===== src/rtl/gelu_lut_loader_pkg.sv =====
`default_nettype none
// ============================================================================
// Module      : gelu_lut_loader_pkg
// Description : Shared types and default widths for the GELU LUT loader.
// Revision    : 1.0 - initial release
// ============================================================================
package gelu_lut_loader_pkg;

    // Default LUT geometry: 256 entries of 8 bits.
    localparam int c_lut_addr_default = 8;
    localparam int c_lut_data_default = 8;

    // Loader control states.
    typedef enum logic [1:0] {
        IDLE = 2'd0,
        LOAD = 2'd1,
        DONE = 2'd2
    } state_t;

endpackage : gelu_lut_loader_pkg
`default_nettype wire


===== src/rtl/gelu_lut_loader.sv =====
`default_nettype none
// ============================================================================
// Module      : gelu_lut_loader
// Description : Streams a run of entries into the GELU lookup table write
//               port. A start request latches a base address and entry count;
//               each accepted stream beat is written one cycle later at an
//               auto-incrementing (wrapping) address. A single done pulse
//               marks the final write. Loads may be aborted.
//               Optional macro GELU_LUT_LOADER_CHECKSUM_EN adds a cfg_checksum
//               input and flags a sticky err when the modulo sum of the loaded
//               entries does not match it.
// Revision    : 1.0 - initial release
// ============================================================================
module gelu_lut_loader
    import gelu_lut_loader_pkg::*;
#(
    parameter int LUT_ADDR = c_lut_addr_default,
    parameter int LUT_DATA = c_lut_data_default
) (
    input  logic                clk,
    input  logic                rst,
    input  logic                cfg_start,
    input  logic [LUT_ADDR-1:0] cfg_base,
    input  logic [LUT_ADDR-1:0] cfg_len,
    input  logic                cfg_abort,
`ifdef GELU_LUT_LOADER_CHECKSUM_EN
    input  logic [LUT_DATA-1:0] cfg_checksum,
`endif
    input  logic                s_valid,
    input  logic [LUT_DATA-1:0] s_data,
    output logic                s_ready,
    output logic                lut_wen,
    output logic [LUT_ADDR-1:0] lut_waddr,
    output logic [LUT_DATA-1:0] lut_wdata,
    output logic                busy,
    output logic                done,
    output logic                err
);

    state_t                r_state;
    state_t                w_state_next;
    logic                  w_start;
    logic                  w_accept;
    logic                  w_last_beat;

    logic [LUT_ADDR-1:0]   r_addr;
    logic [LUT_ADDR-1:0]   r_remain;

    logic                  r_wen;
    logic [LUT_ADDR-1:0]   r_waddr;
    logic [LUT_DATA-1:0]   r_wdata;

    // A beat is taken whenever the loader is in LOAD and the source offers data.
    assign w_accept    = s_valid && (r_state == LOAD);
    // Remaining count of 1 marks the final beat; a length of 0 wraps through
    // all ones and so yields the full 2^LUT_ADDR beats.
    assign w_last_beat = (r_remain == LUT_ADDR'(1));

    // State register.
    always_ff @(posedge clk) begin
        if (rst) begin
            r_state <= IDLE;
        end else begin
            r_state <= w_state_next;
        end
    end

    // Next-state and state-decoded outputs; abort takes priority over finishing.
    always_comb begin
        w_state_next = r_state;
        w_start      = 1'b0;
        s_ready      = 1'b0;
        busy         = 1'b0;
        done         = 1'b0;
        case (r_state)
            IDLE: begin
                if (cfg_start) begin
                    w_start      = 1'b1;
                    w_state_next = LOAD;
                end
            end
            LOAD: begin
                s_ready = 1'b1;
                busy    = 1'b1;
                if (cfg_abort) begin
                    w_state_next = IDLE;
                end else if (w_accept && w_last_beat) begin
                    w_state_next = DONE;
                end
            end
            DONE: begin
                busy         = 1'b1;
                done         = 1'b1;
                w_state_next = IDLE;
            end
            default: begin
                w_state_next = IDLE;
            end
        endcase
    end

    // Address and remaining-entry counters, loaded on start, stepped per beat.
    always_ff @(posedge clk) begin
        if (rst) begin
            r_addr   <= '0;
            r_remain <= '0;
        end else if (w_start) begin
            r_addr   <= cfg_base;
            r_remain <= cfg_len;
        end else if (w_accept) begin
            r_addr   <= r_addr + LUT_ADDR'(1);
            r_remain <= r_remain - LUT_ADDR'(1);
        end
    end

    // Write-port register: one-cycle latency, address/data hold between writes.
    always_ff @(posedge clk) begin
        if (rst) begin
            r_wen   <= 1'b0;
            r_waddr <= '0;
            r_wdata <= '0;
        end else begin
            r_wen <= w_accept;
            if (w_accept) begin
                r_waddr <= r_addr;
                r_wdata <= s_data;
            end
        end
    end

    assign lut_wen   = r_wen;
    assign lut_waddr = r_waddr;
    assign lut_wdata = r_wdata;

`ifdef GELU_LUT_LOADER_CHECKSUM_EN
    logic [LUT_DATA-1:0] r_sum;
    logic [LUT_DATA-1:0] r_chk;
    logic                r_err;
    logic                w_err_now;

    // In DONE the sum already includes the final beat accepted last cycle.
    assign w_err_now = (r_state == DONE) && (r_sum != r_chk);

    // Running sum of accepted entries and sticky mismatch flag.
    always_ff @(posedge clk) begin
        if (rst) begin
            r_sum <= '0;
            r_chk <= '0;
            r_err <= 1'b0;
        end else if (w_start) begin
            r_sum <= '0;
            r_chk <= cfg_checksum;
            r_err <= 1'b0;
        end else begin
            if (w_accept) begin
                r_sum <= r_sum + s_data;
            end
            if (w_err_now) begin
                r_err <= 1'b1;
            end
        end
    end

    assign err = r_err | w_err_now;
`else
    assign err = 1'b0;
`endif

endmodule : gelu_lut_loader
`default_nettype wire


===== config.mk =====
export PLATFORM = asap7
export DESIGN_NAME = gelu_lut_loader
export DESIGN_NICKNAME = d
export VERILOG_FILES = /design/src/rtl/gelu_lut_loader_pkg.sv /design/src/rtl/gelu_lut_loader.sv
export SDC_FILE = /design/constraint.sdc
export NUM_CORES = 1
export LEC_CHECK = 0
export BUFFER_PORTS_ARGS = -buffer_cell BUFx2_ASAP7_75t_R
export CORE_ASPECT_RATIO = 0.75
export CORE_UTILIZATION = 40
export CORNER = TC
export DETAILED_ROUTE_END_ITERATION = 10
export HOLD_SLACK_MARGIN = 2.0
export PLACE_DENSITY_LB_ADDON = 0.05
export SYNTH_ARGS = -nofsm -noshare
export SYNTH_HDL_FRONTEND = slang
export SYNTH_SLANG_ARGS = --single-unit

===== constraint.sdc =====
# times in ps, capacitances in fF
create_clock -name clk -period 230 [get_ports clk]
set_clock_uncertainty 10 [all_clocks]
set_input_delay 46 -clock clk [delete_from_list [all_inputs] [get_ports clk]]
set_output_delay 46 -clock clk [all_outputs]
set_load 1 [all_outputs]

==> impl_metrics.json, run 1 <==
{
  "holdPathStages": 3,
  "status": "finished with violations",
  "worst-r2r-cell-count": 8,
  "drive_above_1_share_pct": 56.9,
  "slew_headroom_pct": 80.2,
  "fin_area_um2": 36.8,
  "wl_m4_um": 62,
  "syn_area_um2": 26.3,
  "pre_cts_ws_ps": -12.7,
  "worst_slew_pin_slew_ps": 63.4,
  "wl_m3_um": 260,
  "required_ps": 174,
  "syn2layout_area_growth_pct": 39.8,
  "syn-num-nets": 237,
  "die_h_um": 9.03,
  "finalSetupViolCount": 35,
  "wirelength_um": 614,
  "wl_m2_um": 265,
  "violations": "setup timing",
  "hold_violations": 0,
  "cap_violations": 0,
  "start_util_pct": 42.0,
  "worst-path-buf-inv": 2,
  "path_delay_family": "flip-flops",
  "drc": 0,
  "use_m2_pct": 18.0,
  "multiInputGateArea_um2": 14.3,
  "grt_pass1_wl_um": 942,
  "grt_pass1_vias": 2103,
  "fmax_ghz": 3.68,
  "grt_max_degree": 19,
  "seqCellArea_um2": 10.2,
  "port_buffers": 48,
  "grt-ovfl-total": 0,
  "cts_htree_levels": 2,
  "first_iter_violations": 51,
  "io_pins": 50,
  "leakage_nw": 36.8,
  "final.setup.worst_slack_ps": -41.8,
  "num_rows": 25,
  "netlist_instances": 208,
  "placed_area_um2": 32.8,
  "numCtsBuffers": 5,
  "r2r_end": "lut_waddr[4]",
  "via_per_inst": 6.39,
  "path_clk_slew_ps": 34,
  "tns_ps": -570,
  "cts_tree": "done",
  "die-width_um": 11.4,
  "rsz0062_at_grt": "true",
  "ant_nets": 0,
  "dp_hpwl_um": 435,
  "use_m4_pct": 3.15,
  "dr_total_vias": 2206,
  "min_to": "r_state[1]",
  "grt_use_total_pct": 7.49,
  "crit_type": "reg2out",
  "synth.distinct_cells": 32,
  "cp.arrival_ps": 216,
  "period_needed_ps": 272,
  "critPathMaxStageDelay_ps": 74,
  "yosys_most_used_dff": "DFFHQNx1",
  "ys.warnings.count": 1,
  "fin_nets": 323,
  "top_usage_layer": "M2",
  "r2r_start": "r_state[0]",
  "p_per_area_mw_per_mm2": 11500,
  "nFillCells": 364,
  "avgSynthCellArea_um2": 0.127,
  "cts.path.max_buffers": 2,
  "startpoint_type": "flip-flop",
  "vdd_drop_max_mv": 2.65,
  "crit_chain": "BUFx6f, AND2x4, OR2x2, BUFx3",
  "period_share_pct": 118,
  "drtPass1Iterations": 4,
  "hp-class": "in2reg",
  "antenna_cells": 0,
  "async_flop_share_pct": 0,
  "ff2ff_setup_slack_ps": -29,
  "synth-seq-area-share_pct": 38.8,
  "slowest_stage": "DFFHQNx1",
  "clock_latency_ps": 53,
  "gp_congestion": 0.557,
  "core_area_um2": 62.7,
  "crit_path_max_fanout": 3,
  "cts_root_buffer": "BUFx2",
  "drv_slew": 0,
  "die-area_um2": 103,
  "startpoint": "r_state[0]",
  "hold_path.startpoint": "cfg_abort",
  "use_m3_pct": 12.9,
  "worstSetupEndpointType": "primary output",
  "ys_ff_latch": 35,
  "wire_per_inst_um": 1.78,
  "cts.sinks": 35
}
-- where the power goes --
part	leakage (nW)	internal (mW)	switching [mW]
clock	0.784	0.0488	0.0619
sequential	7.83	0.195	0.00777
combinational	28.2	0.0628	0.0479
total	36.8	0.306	0.118
-- through the flow --
stage                     total power, mW  instances  util, %  hold WS (ps)
after floorplan                     0.274        208        -          46.0
after global placement              0.305        320     52.4          61.5
after detailed placement            0.305        320     52.4          61.1
after CTS                           0.418        339     56.7          5.61
after global routing                0.435        345     58.7          7.98
final                               0.424        345     58.7          12.4
-- layout by cell type, fill, tap and decap left out, types with 6 or more instances in the layout --
cell type / Yosys / layout
BUFx2: 10 / 54
DFFHQNx1: 35 / 35
BUFx3: 5 / 34
INVx1: 32 / 31
OA211x2: 18 / 18
OA21x2: 13 / 13
BUFx6f: 2 / 11
AO21x1: 10 / 10
OR2x2: 9 / 9
OR3x1: 8 / 8
NAND2x1: 9 / 7
AO32x1: 6 / 6
-- cells in the mapped netlist, types with 2 or more instances --
library cell  number  area (um2)
AOI21x1            4       0.467
INVx1             32        1.40
BUFx3              5       0.437
OA21x2            13        1.33
OAI21x1            2       0.233
OR4x1              2       0.204
DFFHQNx1          35        10.2
AND5x1             4       0.467
OR3x1              8       0.700
OA211x2           18        2.10
AND2x2             4       0.350
AND4x1             4       0.408
OA31x2             2       0.437
AO32x1             6       0.700
AOI211x1           2       0.350
AND3x1             8       0.700
BUFx6f             2       0.292
OR2x2              9       0.787
AO31x2             2       0.467
NOR2x1             4       0.350
AO21x1            10       0.875
NAND2x1            9       0.787
BUFx2             10       0.729
AO22x1             5       0.656
-- worst register-to-register path, stage by stage, from the launching register on --
cell and delay (ps):
DFFHQNx1 75, INVx4 12, BUFx3 19, BUFx3 18, AND3x4 31, BUFx6f 25
BUFx12f 19, NAND2x1 10, OA211x2 29
-- cells by family (layout without fill, tap and decap cells) --
kind of cell	count (synthesis)	after routing	share of synthesized area (%)
AOI/OAI and AO/OA	65	66	29.5
buffers and inverters	51	136	11.4
and+or+nand+nor	56	57	20.2
DFF	35	35	38.8
other	1	1	0.166
-- per-layer routing --
metal	vias to the layer above	part of all wire [%]
M7	-	0
M2	1155	43
M5	0	4.1
M1	899	-
M4	35	10
M3	117	42
M6	0	0
-- final cells by class --
| cell class | count | share of cell area (%) |
|---|---|---|
| Tie cell | 1 | 0.119 |
| Multi-Input combinational cell | 123 | 38.8 |
| Inverter | 34 | 4.24 |
| Tap cell | 50 | 3.96 |
| Clock buffer | 8 | 1.94 |
| Sequential cell | 35 | 27.7 |
| Timing Repair Buffer | 94 | 23.2 |
-- repair_timing --
action | CTS | global route
resized for setup | 19 | 15
endpoints found under the setup margin | 25 | 32
pin swaps | 11 | 10
cloned | 3 | 2
setup buffers | 6 | 4
hold endpoints to repair | 2 | 0
hold buffers | 2 | 0
-- flip-flops by register name, indices dropped and copies added, names as in the netlist --
name	cells
lut_waddr	8
r_remain	8
lut_wdata	8
r_state	2
lut_wen	1
r_addr	8
-- worst max path at each step --
stage	endpoint	depth (start not counted)	slack (ps)
after floorplan	r_addr[7]	5	-2
after detailed placement	r_addr[7]	5	-13
after global placement	r_addr[7]	5	-9
final	busy	4	-42
after CTS	busy	5	-43
after global routing	busy	5	-50
(Power assumes the default switching activity.)
==> run 2: changes to the inputs <==
==> constraint.sdc (replaced) <==
# times in ps, capacitances in fF
create_clock -name clk -period 240 [get_ports clk]
set_clock_uncertainty 10 [all_clocks]
set_input_delay 48 -clock clk [delete_from_list [all_inputs] [get_ports clk]]
set_output_delay 48 -clock clk [all_outputs]
set_load 1 [all_outputs]
==> run 2 against run 1 <==
Compared with the run above: the run still ends with setup timing unresolved; sequential cell count did not move; routed wire length shrank 4.2%; clock-buffer cell count decreased by 1; clock power down 7%; design area decreased by 1.8%; non-clock buffer count decreased by 2; critical path depth rose by 1; critical endpoint unchanged; highest routed layer unchanged.
==> impl_metrics.json, run 2 (synthesized netlist as in run 1, its figures left out) <==
{
  "worst_slew_pin_slew_ps": 72.4,
  "io_pins": 50,
  "fmax_ghz": 3.76,
  "fin_nets": 320,
  "crit_type": "reg2out",
  "clock_latency_ps": 52,
  "crit_path_max_fanout": 4,
  "finalSetupViolCount": 27,
  "drtPass1Iterations": 3,
  "cts_htree_levels": 2,
  "worstSetupEndpointType": "primary output",
  "ant_nets": 0,
  "cts.path.max_buffers": 2,
  "r2r_start": "r_state[1]",
  "start_util_pct": 42.0,
  "die_h_um": 9.03,
  "dp_hpwl_um": 423,
  "period_needed_ps": 266,
  "drive_above_1_share_pct": 54.3,
  "final_common_cell": "BUFx2",
  "final_util_pct": 57.6,
  "crit_chain": "BUFx6f, BUFx12f, AND2x4, OR2x2, BUFx3",
  "worst-r2r-cell-count": 7,
  "grt_max_degree": 20,
  "cts_root_buffer": "BUFx2",
  "path_clk_slew_ps": 32,
  "ff2ff_setup_slack_ps": -19,
  "final_cell_mix": "BUFx2, DFFHQNx1, BUFx3",
  "drc": 0,
  "port_buffers": 48,
  "first_iter_violations": 55,
  "cp.arrival_ps": 208,
  "core_area_um2": 62.7,
  "hold_violations": 0,
  "syn2layout_area_growth_pct": 37.2,
  "power.total_mw": 0.397,
  "required_ps": 182,
  "wire_per_inst_um": 1.72,
  "num_rows": 25,
  "gp_congestion": 0.517,
  "grt_pass1_vias": 2020,
  "grt_use_total_pct": 7.03,
  "grt-ovfl-total": 0,
  "min_to": "r_addr[0]",
  "slowest_stage": "DFFHQNx1",
  "antenna_cells": 0,
  "startpoint_type": "flip-flop",
  "nFillCells": 346,
  "tns_ps": -252,
  "vdd_drop_max_mv": 2.74,
  "wirelength_um": 588,
  "dp_cells": 314,
  "hold_path.startpoint": "cfg_base[0]",
  "cts_tree": "done",
  "critPathMaxStageDelay_ps": 57,
  "hp-class": "in2reg",
  "leakage_nw": 36.0,
  "rsz0062_at_grt": "true",
  "holdPathStages": 3,
  "period_share_pct": 111,
  "die-area_um2": 103,
  "r2r_end": "r_addr[7]",
  "p_per_area_mw_per_mm2": 11000,
  "drv_slew": 0,
  "cap_violations": 0,
  "final_cells": 341,
  "cts.sinks": 35,
  "numCtsBuffers": 5,
  "final.setup.worst_slack_ps": -26.0,
  "via_per_inst": 6.22,
  "dr_total_vias": 2122,
  "grt_pass1_wl_um": 896,
  "status": "finished with violations",
  "die-width_um": 11.4,
  "violations": "setup timing",
  "slew_headroom_pct": 77.4
}
run 2: how the worst max path moves through the flow:
stage / from / to
global placement: r_state[0] / r_addr[7]
CTS: r_state[1] / busy
finish: r_state[1] / busy
global route: r_state[0] / busy
detailed placement: r_state[0] / r_addr[7]
floorplan: r_state[0] / r_addr[2]
run 2: power by group:
group	total, mW	leakage, nW	internal, mW	switching [mW]
Sequential	0.194	7.83	0.187	0.00708
Combinational	0.100	27.4	0.0563	0.0441
Clock	0.103	0.784	0.0463	0.0566
Total	0.397	36.0	0.289	0.108
run 2: layout make-up:
class	count	area, um2	area share [%]
repair buffers	92	8.19	22.7
flip-flops and latches	35	10.2	28.3
well taps	50	1.46	4.04
tie cells	1	0.0437	0.121
inverters	34	1.59	4.40
multi-input cells	122	13.9	38.6
clock buffers	7	0.685	1.90
run 2: timing repair:
action / in CTS / in global routing
cloned: 2 / 2
hold buffers: 1 / 0
gates resized for setup: 17 / 17
setup endpoints to repair: 6 / 30
pin swaps: 1 / 2
setup buffers: 6 / 10
endpoints found under the hold margin: 1 / 0
run 2: critical path, delay by kind of cell (launching register included):
family / cells / cell delay (ps)
buf+inv: 3 / 59
flops: 1 / 57
simple gates: 2 / 40
run 2: per-stage QoR:
step	setup WS (ps)	area, um2	hold WS [ps]
floorplan	4.09	26.3	48.0
global placement	-1.13	32.2	59.2
detailed placement	-4.91	32.2	58.7
CTS	-31.2	34.1	3.88
global route	-34.3	36.1	2.97
finish	-26.0	36.1	6.01
run 2: routing by layer:
layer	GRT usage (%)	up-vias	wire length, um
M7	0	-	0
M6	0	0	0
M3	11.3	120	231
M4	3.31	31	64
M1	-	890	-
M5	2.72	0	26
M2	17.3	1081	265
==> run 3: changes to the inputs <==
==> constraint.sdc (replaced) <==
# times in ps, capacitances in fF
create_clock -name clk -period 350 [get_ports clk]
set_clock_uncertainty 10 [all_clocks]
set_input_delay 70 -clock clk [delete_from_list [all_inputs] [get_ports clk]]
set_output_delay 70 -clock clk [all_outputs]
set_load 1 [all_outputs]
==> run 3 against run 2 <==
Compared with the run above: the run now ends clean; via count down 7.3%; critical endpoint unchanged; routed wire length down 8.7%; combinational power is 50% lower; clock-buffer cell count is 1 higher; non-clock buffer count fell by 40.
==> impl_metrics.json, run 3 (synthesized netlist as in run 1, its figures left out) <==
{
  "crit_chain": "INVx1, AND2x2, OR2x2, BUFx2",
  "clock_latency_ps": 53,
  "gp_congestion": 0.518,
  "hold-worst-slack_ps": 24.1,
  "cap_violations": 0,
  "worstSetupEndpointType": "primary output",
  "fin_nets": 279,
  "critPathMaxStageDelay_ps": 89,
  "start_util_pct": 42.0,
  "rsz0062_at_grt": "false",
  "status": "completed",
  "startpoint_type": "flip-flop",
  "tns_ps": 0,
  "grt-ovfl-total": 0,
  "antenna_cells": 0,
  "slew_headroom_pct": 59.2,
  "grt_pass1_wl_um": 833,
  "grt_use_total_pct": 6.61,
  "wirelength_um": 537,
  "hp-class": "in2reg",
  "drtPass1Iterations": 3,
  "wire_per_inst_um": 1.78,
  "cts_hold_buffers": 0,
  "cts.path.max_buffers": 2,
  "vdd_drop_max_mv": 1.72,
  "slowest_stage": "DFFHQNx2",
  "syn2layout_area_growth_pct": 17.2,
  "hold_violations": 0,
  "path_clk_slew_ps": 36,
  "via_per_inst": 6.53,
  "cts_root_buffer": "BUFx2",
  "num_rows": 25,
  "dp_cells": 293,
  "drive_above_1_share_pct": 45.4,
  "die-width_um": 11.4,
  "core_area_um2": 62.7,
  "final_common_cell": "BUFx2",
  "cts_tree": "done",
  "dp_hpwl_um": 391,
  "worst-path-buf-inv": 2,
  "crit_type": "reg2out",
  "numCtsBuffers": 5,
  "port_buffers": 48,
  "p_per_area_mw_per_mm2": 8240,
  "dr_total_vias": 1967,
  "final_cell_mix": "BUFx2, DFFHQNx1, INVx1",
  "period_share_pct": 94.1,
  "die_h_um": 9.03,
  "required_ps": 270,
  "cts_htree_levels": 2,
  "grt_pass1_vias": 1874,
  "ant_nets": 0,
  "period_needed_ps": 329,
  "drv_slew": 0,
  "finalSetupViolCount": 0,
  "io_pins": 50,
  "cp.arrival_ps": 249,
  "path_delay_family": "flip-flops",
  "leakage_nw": 26.8,
  "crit_path_max_fanout": 11,
  "grt_max_degree": 22,
  "worst_slew_pin_slew_ps": 130,
  "fmax_ghz": 3.04,
  "die-area_um2": 103,
  "first_iter_violations": 31,
  "final_cells": 301,
  "drc": 0,
  "cts.sinks": 35
}
## run 3: cell type report
cell class / instances / area, um2
Fill cell: 349 / 31.8
Multi-Input combinational cell: 121 / 13.1
Sequential cell: 35 / 10.2
Timing Repair Buffer: 52 / 3.85
Inverter: 34 / 1.55
Tap cell: 50 / 1.46
Clock buffer: 8 / 0.671
Tie cell: 1 / 0.0437
## run 3: metal layers
layer,GRT usage [%],wire length (um)
M6,0,0
M5,2.55,23
M7,0,0
M3,10.4,212
M4,3.23,54
M2,16.5,247
## run 3: per-stage QoR
| step | total power, mW | area (um2) | setup slack, ps | utilization, % |
|---|---|---|---|---|
| floorplan | 0.180 | 26.3 | 108 | - |
| global route | 0.261 | 30.9 | 13.2 | 49.2 |
| finish | 0.254 | 30.9 | 20.8 | 49.2 |
| detailed placement | 0.191 | 30.2 | 66.9 | 48.1 |
| CTS | 0.255 | 30.8 | 2.78 | 49.2 |
| global placement | 0.191 | 30.2 | 68.8 | 48.1 |
## run 3: what timing repair did
item	in CTS	in global routing
setup buffers	0	0
resized for setup	0	1
endpoints found under the setup margin	0	1
## run 3: final timing paths
| path | from | end | slack (ps) | cells past startpoint |
|---|---|---|---|---|
| max | r_state[1] | busy | 21 | 4 |
| min | rst | r_state[0] | 24 | 2 |
| max reg2reg | r_state[0] | r_remain[4] | 62 | 5 |
| min reg2reg | r_remain[1] | r_remain[1] | 59 | 1 |
## run 3: where the power goes
group          internal [mW]  switching [mW]  total, mW
Clock                 0.0277          0.0407     0.0684
Combinational         0.0265          0.0238     0.0503
Sequential             0.128         0.00754      0.136
